<file path="src/rtl/fcvt_pkg.sv">
// fcvt_pkg: shared tag width, result-FIFO entry layout and depth limits for fcvt_ctrl.
package fcvt_pkg;
  localparam int TAG_W_DEF = 6;
  localparam int DEPTH_MIN = 2;
  localparam int DEPTH_MAX = 4;
  typedef struct packed {
    logic [31:0]          data;
    logic [TAG_W_DEF-1:0] tag;
  } fifo_entry_t;
  function automatic bit depth_legal(input int d);
    return d == DEPTH_MIN || d == DEPTH_MAX;
  endfunction
endpackage

</file>
<file path="src/rtl/fcvt_res_fifo.sv">
// fcvt_res_fifo: power-of-two result buffer with simultaneous push/pop and synchronous flush.
module fcvt_res_fifo
  import fcvt_pkg::*;
#(
  parameter int DEPTH = 2
) (
  input  logic                       clk,
  input  logic                       rst,
  input  logic                       i_flush,
  input  logic                       i_push,
  input  logic                       i_pop,
  input  fifo_entry_t                i_wdata,
  output fifo_entry_t                o_rdata,
  output logic [$clog2(DEPTH):0]     o_count
);
  localparam int PW = $clog2(DEPTH);
  localparam int CW = PW + 1;
  fifo_entry_t   r_mem [DEPTH];
  logic [PW-1:0] r_wp, r_rp;
  logic [CW-1:0] r_cnt;
  logic          w_pop, w_full;
  assign w_full = r_cnt == CW'(DEPTH);
  assign w_pop  = i_pop && r_cnt != '0;
  // DEPTH is a power of two, so pointers wrap modulo DEPTH by overflow
  always_ff @(posedge clk or posedge rst) begin
    if (rst) begin
      r_wp  <= '0;
      r_rp  <= '0;
      r_cnt <= '0;
    end else if (i_flush) begin
      r_wp  <= '0;
      r_rp  <= '0;
      r_cnt <= '0;
    end else begin
      if (i_push) r_wp <= r_wp + 1'b1;
      if (w_pop) r_rp <= r_rp + 1'b1;
      r_cnt <= r_cnt + CW'(i_push) - CW'(w_pop);
    end
  end
  always_ff @(posedge clk) begin
    if (i_push && !i_flush) r_mem[r_wp] <= i_wdata;
  end
  assign o_rdata = r_mem[r_rp];
  assign o_count = r_cnt;
  a_no_overflow: assert property (@(posedge clk) disable iff (rst) !(i_push && !i_flush && w_full && !w_pop));
endmodule

</file>
<file path="src/rtl/fcvt_ctrl.sv">
// fcvt_ctrl: issue/writeback control around an external int32-to-float converter.
// FCVT_CTRL_STATS_EN enables the issued/stall statistic counters (tied to zero otherwise).
module fcvt_ctrl
  import fcvt_pkg::*;
#(
  parameter int TAG_W    = TAG_W_DEF,
  parameter int DEPTH    = 2,
  parameter int CONV_LAT = 1
) (
  input  logic             clk,
  input  logic             rst,
  input  logic             in_valid,
  output logic             in_ready,
  input  logic [31:0]      in_data,
  input  logic [TAG_W-1:0] in_tag,
  input  logic             flush,
  output logic [31:0]      conv_x,
  input  logic [31:0]      conv_res,
  output logic             out_valid,
  input  logic             out_ready,
  output logic [31:0]      out_data,
  output logic [TAG_W-1:0] out_tag,
  output logic             busy,
  output logic [31:0]      stat_issued,
  output logic [31:0]      stat_stall
);
  localparam int CW = $clog2(DEPTH) + 1;
  if (!depth_legal(DEPTH) || TAG_W != TAG_W_DEF || CONV_LAT < 1 || CONV_LAT > 4) begin : g_bad_cfg
    $error("fcvt_ctrl: illegal DEPTH, TAG_W or CONV_LAT");
  end
  logic [CONV_LAT-1:0] r_vld;
  logic [TAG_W-1:0]    r_tag [CONV_LAT];
  logic [CW-1:0]       w_cnt;
  logic [3:0]          w_occ;
  logic                w_acc, w_push, w_pop;
  fifo_entry_t         w_wdata, w_head;
  assign conv_x = in_data;
  // Occupancy counts in-flight ops so the FIFO always has room when they land
  always_comb begin
    w_occ = 4'(w_cnt);
    for (int i = 0; i < CONV_LAT; i++) w_occ = w_occ + 4'(r_vld[i]);
  end
  assign in_ready  = !rst && !flush && w_occ < 4'(DEPTH);
  assign w_acc     = in_valid && in_ready;
  assign w_push    = r_vld[CONV_LAT-1] && !flush;
  assign out_valid = w_cnt != '0;
  assign w_pop     = out_valid && out_ready;
  assign busy      = |r_vld || out_valid;
  assign w_wdata   = '{data: conv_res, tag: r_tag[CONV_LAT-1]};
  assign out_data  = w_head.data;
  assign out_tag   = w_head.tag;
  always_ff @(posedge clk or posedge rst) begin
    if (rst) r_vld <= '0;
    else if (flush) r_vld <= '0;
    else begin
      r_vld[0] <= w_acc;
      for (int i = 1; i < CONV_LAT; i++) r_vld[i] <= r_vld[i-1];
    end
  end
  always_ff @(posedge clk) begin
    r_tag[0] <= in_tag;
    for (int i = 1; i < CONV_LAT; i++) r_tag[i] <= r_tag[i-1];
  end
  fcvt_res_fifo #(.DEPTH(DEPTH)) u_fifo (
    .clk     (clk),
    .rst     (rst),
    .i_flush (flush),
    .i_push  (w_push),
    .i_pop   (w_pop),
    .i_wdata (w_wdata),
    .o_rdata (w_head),
    .o_count (w_cnt)
  );
`ifdef FCVT_CTRL_STATS_EN
  logic [31:0] r_stat_issued, r_stat_stall;
  always_ff @(posedge clk or posedge rst) begin
    if (rst) begin
      r_stat_issued <= '0;
      r_stat_stall  <= '0;
    end else begin
      r_stat_issued <= r_stat_issued + 32'(w_acc);
      r_stat_stall  <= r_stat_stall + 32'(out_valid && !out_ready);
    end
  end
  assign stat_issued = r_stat_issued;
  assign stat_stall  = r_stat_stall;
`else
  assign stat_issued = 32'b0;
  assign stat_stall  = 32'b0;
`endif
endmodule

</file>
<file path="config.mk">
export PLATFORM = ihp-sg13g2
export DESIGN_NAME = fcvt_ctrl
export DESIGN_NICKNAME = d
export VERILOG_FILES = /design/src/rtl/fcvt_pkg.sv /design/src/rtl/fcvt_res_fifo.sv /design/src/rtl/fcvt_ctrl.sv
export SDC_FILE = /design/constraint.sdc
export NUM_CORES = 1
export LEC_CHECK = 0
export ABC_AREA = 1
export ABC_CLOCK_PERIOD_IN_PS = 1200
export CELL_PAD_IN_SITES_DETAIL_PLACEMENT = 1
export CELL_PAD_IN_SITES_GLOBAL_PLACEMENT = 1
export CORE_MARGIN = 22
export CORE_UTILIZATION = 51
export CTS_BUF_LIST = sg13g2_buf_8
export DETAILED_ROUTE_END_ITERATION = 10
export DONT_BUFFER_PORTS = 1
export GPL_TIMING_DRIVEN = 0
export PLACE_DENSITY = 0.86
export SLEW_MARGIN = 5
export SYNTH_ARGS = -nofsm -noshare
export SYNTH_HDL_FRONTEND = slang
export SYNTH_SLANG_ARGS = --single-unit
</file>
<file path="constraint.sdc">
create_clock -name clk -period 1.2 [get_ports clk]
set_input_delay 0.18 -clock clk [delete_from_list [all_inputs] [get_ports clk]]
set_output_delay 0.18 -clock clk [all_outputs]
set_load 0.03 [all_outputs]
</file>
==> impl_metrics.tcl, run 1 <==
set metrics [dict create \
    status "finished, violations left" \
    violations "fanout limit" \
    cp-end-kind "flip-flop" \
    multi_input_area_mm2 0.00225 \
    tapCellCount 0 \
    final_cell_mix "111 x buf_1, 87 x nand2_1, 86 x dfrbpq_1, 82 x tiehi, 77 x o21ai_1" \
    arrival_ns 1.22 \
    drtIter0Drc 164 \
    netlist_area_mm2 0.00763 \
    n_fill_cell 1008 \
    reg2reg_slack_ns 0.07 \
    drt_wl_total_um 20000 \
    cts_tree "built" \
    finalHoldViolations 0 \
    core_mm2 0.0147 \
    fp.dieH_um 166 \
    clkLatencyLatePin_ns 0.23 \
    worstSetupPathType "flip-flop to flip-flop" \
    final_common_cell "buf_1" \
    drc 0 \
    synth_top_area_cell "dfrbpq_1" \
    clockBufferDepth 2 \
    synth.top_cell.area_share 0.558 \
    drive_gt1_frac 0.124 \
    synth_cell_types 22 \
    worst_clock_skew_ns 0.00625 \
    cp_max_fo 8 \
    wire_per_inst_um 29.9 \
    cellLeakagePower_nw 297 \
    r2r_end "u_fifo.r_mem[0][33]$_DFFE_PP_" \
    power_density_mw_per_mm2 884 \
    period_minus_slack_ns 1.13 \
    postLayoutCellArea_mm2 0.00962 \
    hp-start "in_valid" \
    r2r_cells 9 \
    grt_pass1_vias 3530 \
    dpl.hpwl_um 15600 \
    row_count 32 \
    vias 3201 \
    die_w_um 166 \
    grt_max_degree 17 \
    crit_path_start_kind "flip-flop" \
    grt_pass1_wl_um 28800 \
    clockRootBuffer "buf_8" \
    hold_slack_ns 0.0473 \
    yosysSeqAreaShare 0.558 \
    h-tree-depth 4 \
    finalMaxSlewViolations 0 \
    ios 212 \
    endpoint "u_fifo.r_mem[0][33]$_DFFE_PP_" \
    drv_fanout 1 \
    critPathRequiredTime_ns 1.29 \
    peakVddDrop_mv 24.3 \
    vias_per_cell 4.78 \
    cts_made_buffers 17 \
    port_buffers 0 \
    clock-sinks 87 \
    gr-usage-all-layers 0.0964 \
    fin_util 0.652 \
    ant_nets 0 \
    finalWorstSetupSlack_ns 0.0661 \
    setup_tns_ns 0 \
    syn_to_final_growth_pct 26.1 \
    synth.ff_latch_count 87 \
    timing.rr.start "r_vld$_DFF_PP0_" \
    dr.pass1.iters 4 \
    crit_start "r_vld$_DFF_PP0_" \
    finalCritPeriodShare 0.945 \
    maxCapViolCount 0 \
    ys_warn_count 1 \
    worstMarginPinSlew_ns 0.343 \
    max_freq_ghz 0.882 \
    hp-class "input port to flip-flop" \
    placed_area_mm2 0.00882 \
    die_area_mm2 0.0277 \
    dpl_worst_slack_ns -0.152 \
    relSlewSlack 0.863 \
    gp_congestion 0.567 \
    grt_overflow 0 \
    ff_latch_area_mm2 0.00426 \
    n_antenna_cell 0 \
    synth_area_per_cell_um2 16.2 \
    clk_pin_slew_ns 0.03 \
    synthCells 471 \
    finalSetupViolations 0 \
    antenna_found_initial 0 \
    synth.area.top_cells "dfrbpq_1 56%, buf_1 9.8%, o21ai_1 9.2%" \
    nNetsFinal 738 \
    start_util 0.517 \
]
-- synthesized netlist by cell type --
cell	number
a21oi_1	3
and2_1	1
buf_1	103
buf_2	9
buf_4	5
buf_8	1
dfrbpq_1	87
inv_1	43
inv_2	1
mux2_1	38
nand2_1	88
nand2_2	2
nand2b_1	1
nand3_1	3
nor2_1	2
nor2_2	1
nor2b_1	2
nor3_1	1
o21ai_1	77
tiehi	1
tielo	1
xnor2_1	1
-- where the power goes --
group / switching (mW) / total (mW) / internal (mW)
logic: 1.15 / 1.77 / 0.622
clock network: 0.777 / 1.83 / 1.05
registers: 0.200 / 4.90 / 4.70
-- area by class of cell --
class                   instances  area share
repair buffers                 30      0.0426
tie cells                     146       0.110
inverters                      44      0.0251
plain buffers                 117      0.0985
clock buffers                  17      0.0417
flip-flops and latches         87       0.443
multi-input cells             220       0.234
clock inverters                 9     0.00509
-- layer usage --
metal | share of wire | routed length [µm] | global-route usage
Metal2 | 0.62 | 12400 | 0.272
Metal3 | 0.38 | 7530 | 0.131
Metal4 | 0.0077 | 154 | 0
Metal5 | 0 | 0 | 0
-- critical path: stages (launching register included) --
cell and delay, ns:
dfrbpq_2 0.19, inv_2 0.05, nor2_2 0.10, nand2b_1 0.11
buf_8 0.10, buf_8 0.08, buf_8 0.08, buf_4 0.08
buf_4 0.10, o21ai_1 0.12
-- worst min-delay path by stage --
stage | endpoint | cells after the start
after global placement | r_tag[0][3]$_DFF_P_ | 0
after global routing | r_vld$_DFF_PP0_ | 1
after detailed placement | r_tag[0][3]$_DFF_P_ | 0
final | r_vld$_DFF_PP0_ | 1
after floorplan | r_tag[0][0]$_DFF_P_ | 0
after CTS | u_fifo.o_count[0]$_DFF_PP0_ | 1
-- flip-flops by register name, indices dropped and copies added, names as in the netlist --
| signal | count |
|---|---|
| u_fifo.o_count | 2 |
| r_tag | 6 |
| u_fifo.r_wp | 1 |
| u_fifo.r_rp | 1 |
| r_vld | 1 |
| u_fifo.r_mem | 76 |
-- logic make-up (layout without fill, tap and decap cells) --
family	Yosys count	count (layout)	share of synthesized area
AO/OA/AOI/OAI	80	80	0.0951
XOR/XNOR	1	1	0.00190
flip-flops	87	87	0.558
AND/OR/NAND/NOR	101	101	0.0994
multiplexers	38	38	0.0903
buffers and inverters	162	217	0.153
other	2	146	0.00190
-- timing repair --
item,CTS,global route
resized for setup,55,11
hold buffers,6,1
endpoints found under the setup margin,66,64
setup buffers,2,1
pin swaps,2,2
hold endpoints to repair,6,1
-- per-stage QoR --
step           std cells  total power [mW]
4_1_cts              669              8.49
3_5_place_dp         635              6.55
6_report             670              8.51
2_1_floorplan        615              6.22
3_3_place_gp         615              6.46
5_1_grt              670              8.83
Note: power is estimated with default switching activity, not from simulation.
==> run 2: changes to the inputs <==
ABC_CLOCK_PERIOD_IN_PS = 900   (was 1200)
CORE_UTILIZATION = 43   (was 51)
HOLD_SLACK_MARGIN = 0.08   (was default)
PLACE_DENSITY = 0.77   (was 0.86)
clock period = 0.9 ns   (was 1.2 ns; I/O delays follow)
==> run 2 against run 1 <==
The run ends with fanout limit, setup timing unresolved; maximum frequency is 5.6% higher; via count is 4.4% higher; register-to-register slack worse by 0.24 ns; largest power group unchanged; largest cell class unchanged; sequential power is 33% higher; wire length is 1.9% higher; sequential share of layout area is 7.2 points lower; non-clock buffer count is 63 higher.
==> impl_metrics.tcl, run 2 (synthesis results as in run 1) <==
set metrics [dict create \
    ant_nets 0 \
    power_density_mw_per_mm2 1020 \
    relSlewSlack 0.927 \
    grt_max_degree 17 \
    vias_per_cell 4.56 \
    critPathBufInv 6 \
    use_metal2 0.231 \
    syn_to_final_growth_pct 50.6 \
    use_metal4 0 \
    grt_pass1_vias 3818 \
    top_usage_layer "Metal2" \
    finalHoldViolations 0 \
    top_register "u_fifo.r_mem" \
    worstMarginPinSlew_ns 0.182 \
    slowest_delay_ns 0.19 \
    arrival_ns 1.16 \
    cp_max_fo 8 \
    max_freq_ghz 0.931 \
    fp.dieH_um 177 \
    dr.pass1.iters 4 \
    ios 212 \
    ff_latch_area_mm2 0.00427 \
    critical-path-top-delay-family "buffers and inverters" \
    clock-sinks 87 \
    cts_tree "built" \
    final_cell_mix "114 x buf_1, 83 x dfrbpq_1, 82 x tiehi, 77 x o21ai_1, 74 x nand2_1" \
    period_minus_slack_ns 1.07 \
    rsz0062_at_grt "yes" \
    row_count 35 \
    cp-end-kind "flip-flop" \
    clockBufferDepth 2 \
    critPathRequiredTime_ns 0.99 \
    drv_fanout 1 \
    finalWorstSetupSlack_ns -0.174 \
    use_metal3 0.130 \
    clk_pin_slew_ns 0.03 \
    worst_clock_skew_ns 0.00756 \
    antenna_found_initial 0 \
    hp-class "input port to flip-flop" \
    die_area_mm2 0.0314 \
    crit_path_start_kind "flip-flop" \
    grt_pass1_wl_um 29700 \
    final_common_cell "buf_1" \
    n_antenna_cell 0 \
    dpl.hpwl_um 15400 \
    status "finished, violations left" \
    cp_slowest_cell "dfrbpq_2" \
    worstSetupPathType "flip-flop to flip-flop" \
    setup_tns_ns -13.09 \
    clkLatencyLatePin_ns 0.23 \
    tapCellCount 0 \
    peakVddDrop_mv 16.4 \
    drt_wl_total_um 20400 \
    start_util 0.434 \
    wire_per_inst_um 27.9 \
    drtIter0Drc 146 \
    p_total_mw 11.7 \
    drc 0 \
    clockRootBuffer "buf_8" \
    reg2reg_slack_ns -0.17 \
    core_mm2 0.0176 \
    dpl_worst_slack_ns -0.445 \
    cts_made_buffers 17 \
    die_w_um 177 \
    finalCritPeriodShare 1.19 \
    largest_reg_flops 76 \
    gr-usage-all-layers 0.0871 \
    finalMaxSlewViolations 0 \
    vias 3341 \
    h-tree-depth 4 \
    finalSetupViolations 114 \
    drive_gt1_frac 0.192 \
    cellLeakagePower_nw 405 \
    port_buffers 0 \
    worstPathCellList "inv_2 > nor2_2 > nand2b_1 > buf_8 > buf_16 > buf_16 > buf_16 > buf_16 > o21ai_1" \
    violations "fanout limit, setup timing" \
    maxCapViolCount 0 \
    gp_congestion 0.582 \
    multi_input_area_mm2 0.00233 \
    path_common_cell "buf_16" \
    n_fill_cell 1098 \
    postLayoutCellArea_mm2 0.0115 \
    nNetsFinal 801 \
    grt_overflow 0 \
    placed_area_mm2 0.00882 \
]
## run 2: tightest hold or removal path, stage by stage
cell and delay, ns:
nand2_2 0.03, nand2_2 0.08, a21oi_2 0.09, nor3_1 0.04
## run 2: path summary, 6_finish.rpt
path | startpoint | cells after the start | endpoint
worst max register to register | r_vld$_DFF_PP0_ | 9 | u_fifo.r_mem[0][27]$_DFFE_PP_
worst min-delay path | out_ready | 4 | u_fifo.o_count[0]$_DFF_PP0_
max in group asynchronous | rst | 1 | u_fifo.r_rp$_DFFE_PP0P_
min in group asynchronous | rst | 1 | r_vld$_DFF_PP0_
worst min register to register | u_fifo.r_mem[0][20]$_DFFE_PP_ | 2 | u_fifo.r_mem[0][20]$_DFFE_PP_
worst max-delay path | r_vld$_DFF_PP0_ | 9 | u_fifo.r_mem[0][27]$_DFFE_PP_
## run 2: where the power goes
group / internal (mW) / switching [mW] / total, mW
registers: 6.28 / 0.264 / 6.54
clock network: 1.40 / 0.988 / 2.39
logic: 1.13 / 1.61 / 2.74
total: 8.82 / 2.86 / 11.7
## run 2: cell type report
type                            instances  share of cell area
Buffer                                117               0.113
Tie cell                              146              0.0922
Multi-Input combinational cell        220               0.202
Clock buffer                           17              0.0349
Clock inverter                          9             0.00426
Sequential cell                        87               0.371
Timing Repair Buffer                   93               0.160
Inverter                               44              0.0223
## run 2: timing repair
item,in CTS,in global routing
pin swaps,12,24
hold endpoints to repair,74,2
gates resized for setup,162,29
setup buffers,22,14
endpoints found under the setup margin,116,121
gates cloned,0,0
hold buffers,39,1
## run 2: routing by layer
layer,share of wire,up-vias,routed length [µm]
Metal5,0.00029,-,6
Metal4,0.0088,2,179
Metal3,0.40,24,8220
Metal2,0.59,1465,12000
Metal1,-,1850,-
## run 2: metrics by stage
stage | hold WS, ns | utilization | cells
final | 0.177 | 0.654 | 733
after global routing | 0.171 | 0.654 | 733
after CTS | 0.0369 | 0.640 | 721
after detailed placement | 0.167 | 0.501 | 635
after global placement | 0.167 | 0.493 | 615
after floorplan | 0.167 | - | 615
==> run 3: changes to the inputs <==
CORE_MARGIN = 20   (was 22)
==> run 3 against run 2 <==
The run still ends with fanout limit, setup timing unresolved; global-route usage rose by 0.23 points; combinational power up 3%; power up 1.4%; final cell count down 0.14%; die area decreased by 4.5%; via count rose by 3.1%; sequential share of layout area decreased by 1.3 points; utilization increased by 4.4 points; clock power is 2% higher; critical path type unchanged; largest cell class unchanged; largest power group unchanged; highest routed layer is now Metal4.
==> impl_metrics.tcl, run 3 (synthesis results as in run 1) <==
set metrics [dict create \
    status "finished, violations left" \
    violations "fanout limit, setup timing" \
    relSlewSlack 0.919 \
    maxCapViolCount 0 \
    finalWorstSetupSlack_ns -0.148 \
    wire_per_inst_um 28.7 \
    vias_per_cell 4.71 \
    row_count 34 \
    max_freq_ghz 0.955 \
    critPathBufInv 6 \
    grt_pass1_wl_um 29600 \
    gr-usage-all-layers 0.0894 \
    clk_pin_slew_ns 0.03 \
    dpl.hpwl_um 15000 \
    gp_congestion 0.593 \
    antenna_found_initial 0 \
    dr.pass1.iters 4 \
    die_w_um 173 \
    grt_overflow 0 \
    cp_max_fo 8 \
    peakVddDrop_mv 14.7 \
    worstSetupPathType "flip-flop to flip-flop" \
    cp-end-kind "flip-flop" \
    syn_to_final_growth_pct 56.1 \
    h-tree-depth 4 \
    setup_tns_ns -10.35 \
    period_minus_slack_ns 1.05 \
    postLayoutCellArea_mm2 0.0119 \
    top_register "u_fifo.r_mem" \
    cts_tree "built" \
    drtIter0Drc 138 \
    ant_nets 0 \
    critPathRequiredTime_ns 0.99 \
    ios 212 \
    crit_path_start_kind "flip-flop" \
    finalCritPeriodShare 1.16 \
    hp-class "input port to flip-flop" \
    final_cell_mix "105 x buf_1, 83 x dfrbpq_1, 82 x tiehi, 77 x o21ai_1, 64 x tielo" \
    drive_gt1_frac 0.234 \
    finalHoldViolations 0 \
    vias 3446 \
    rsz0062_at_grt "yes" \
    fp.dieH_um 173 \
    cellLeakagePower_nw 354 \
    clock-sinks 87 \
    critical-path-top-delay-family "buffers and inverters" \
    n_antenna_cell 0 \
    grt_max_degree 17 \
    clockRootBuffer "buf_8" \
    finalSetupViolations 118 \
    cts_made_buffers 17 \
    cp_slowest_cell "dfrbpq_2" \
    drt_wl_total_um 21000 \
    drv_fanout 1 \
    worst_clock_skew_ns 0.00266 \
    clkLatencyLatePin_ns 0.23 \
    slowest_delay_ns 0.20 \
    port_buffers 0 \
    final_common_cell "buf_1" \
    clockBufferDepth 2 \
    hold_slack_ns 0.140 \
    drc 0 \
    nNetsFinal 800 \
    die_area_mm2 0.0300 \
    finalMaxSlewViolations 0 \
    core_mm2 0.0171 \
    grt_pass1_vias 3853 \
    start_util 0.447 \
    n_fill_cell 1035 \
    largest_reg_flops 76 \
    fin_util 0.697 \
    placed_area_mm2 0.00882 \
    tapCellCount 0 \
    worstMarginPinSlew_ns 0.203 \
    power_density_mw_per_mm2 994 \
    arrival_ns 1.14 \
    worstPathCellList "inv_4 > nor2_2 > buf_2 > nand2_2 > buf_8 > buf_16 > buf_16 > buf_16 > o21ai_1" \
    path_common_cell "buf_16" \
]
==> run 3: stage by stage <==
stage | setup slack [ns] | total power, mW | cells
final | -0.148 | 11.8 | 732
after detailed placement | -0.457 | 8.72 | 635
after global routing | -0.197 | 12.3 | 732
after global placement | -0.142 | 8.61 | 615
after floorplan | 0.0250 | 8.29 | 615
after CTS | -0.141 | 11.7 | 723
==> run 3: worst paths after layout <==
path	from	endpoint	slack [ns]	cells after the start
worst max register to register	r_vld$_DFF_PP0_	u_fifo.r_mem[1][25]$_DFFE_PP_	-0.15	9
max in group asynchronous	rst	u_fifo.o_count[1]$_DFF_PP0_	0.70	1
worst min register to register	u_fifo.r_mem[0][22]$_DFFE_PP_	u_fifo.r_mem[0][22]$_DFFE_PP_	0.29	2
worst max-delay path	r_vld$_DFF_PP0_	u_fifo.r_mem[1][25]$_DFFE_PP_	-0.15	9
min in group asynchronous	rst	r_vld$_DFF_PP0_	0.18	1
worst min-delay path	out_ready	u_fifo.r_rp$_DFFE_PP0P_	0.14	2
==> run 3: power by group <==
group | internal, mW | total [mW] | switching [mW]
Sequential | 6.28 | 6.58 | 0.300
Combinational | 1.19 | 2.82 | 1.63
Clock | 1.41 | 2.44 | 1.03
Total | 8.87 | 11.8 | 2.97
==> run 3: area by class of cell <==
| cell class | instances | area (µm²) | area share |
|---|---|---|---|
| multi-input cells | 220 | 2410 | 0.203 |
| inverters | 44 | 259 | 0.0218 |
| tie cells | 146 | 1060 | 0.0889 |
| flip-flops and latches | 87 | 4270 | 0.358 |
| plain buffers | 115 | 1350 | 0.113 |
| clock inverters | 9 | 49.0 | 0.00411 |
| clock buffers | 17 | 401 | 0.0337 |
| repair buffers | 94 | 2110 | 0.177 |
==> run 3: routing by layer <==
layer | vias to the layer above | global-route usage | routed length [µm]
Metal3 | 34 | 0.133 | 8450
Metal5 | - | 0 | 0
Metal1 | 1848 | - | -
Metal4 | 0 | 0 | 211
Metal2 | 1564 | 0.237 | 12400
==> run 3: repair_timing <==
item | in CTS | in global routing
gates cloned | 0 | 0
endpoints found under the setup margin | 118 | 118
hold buffers | 41 | 0
pin swaps | 13 | 15
setup buffers | 23 | 14
resized for setup | 175 | 71
endpoints found under the hold margin | 74 | 0
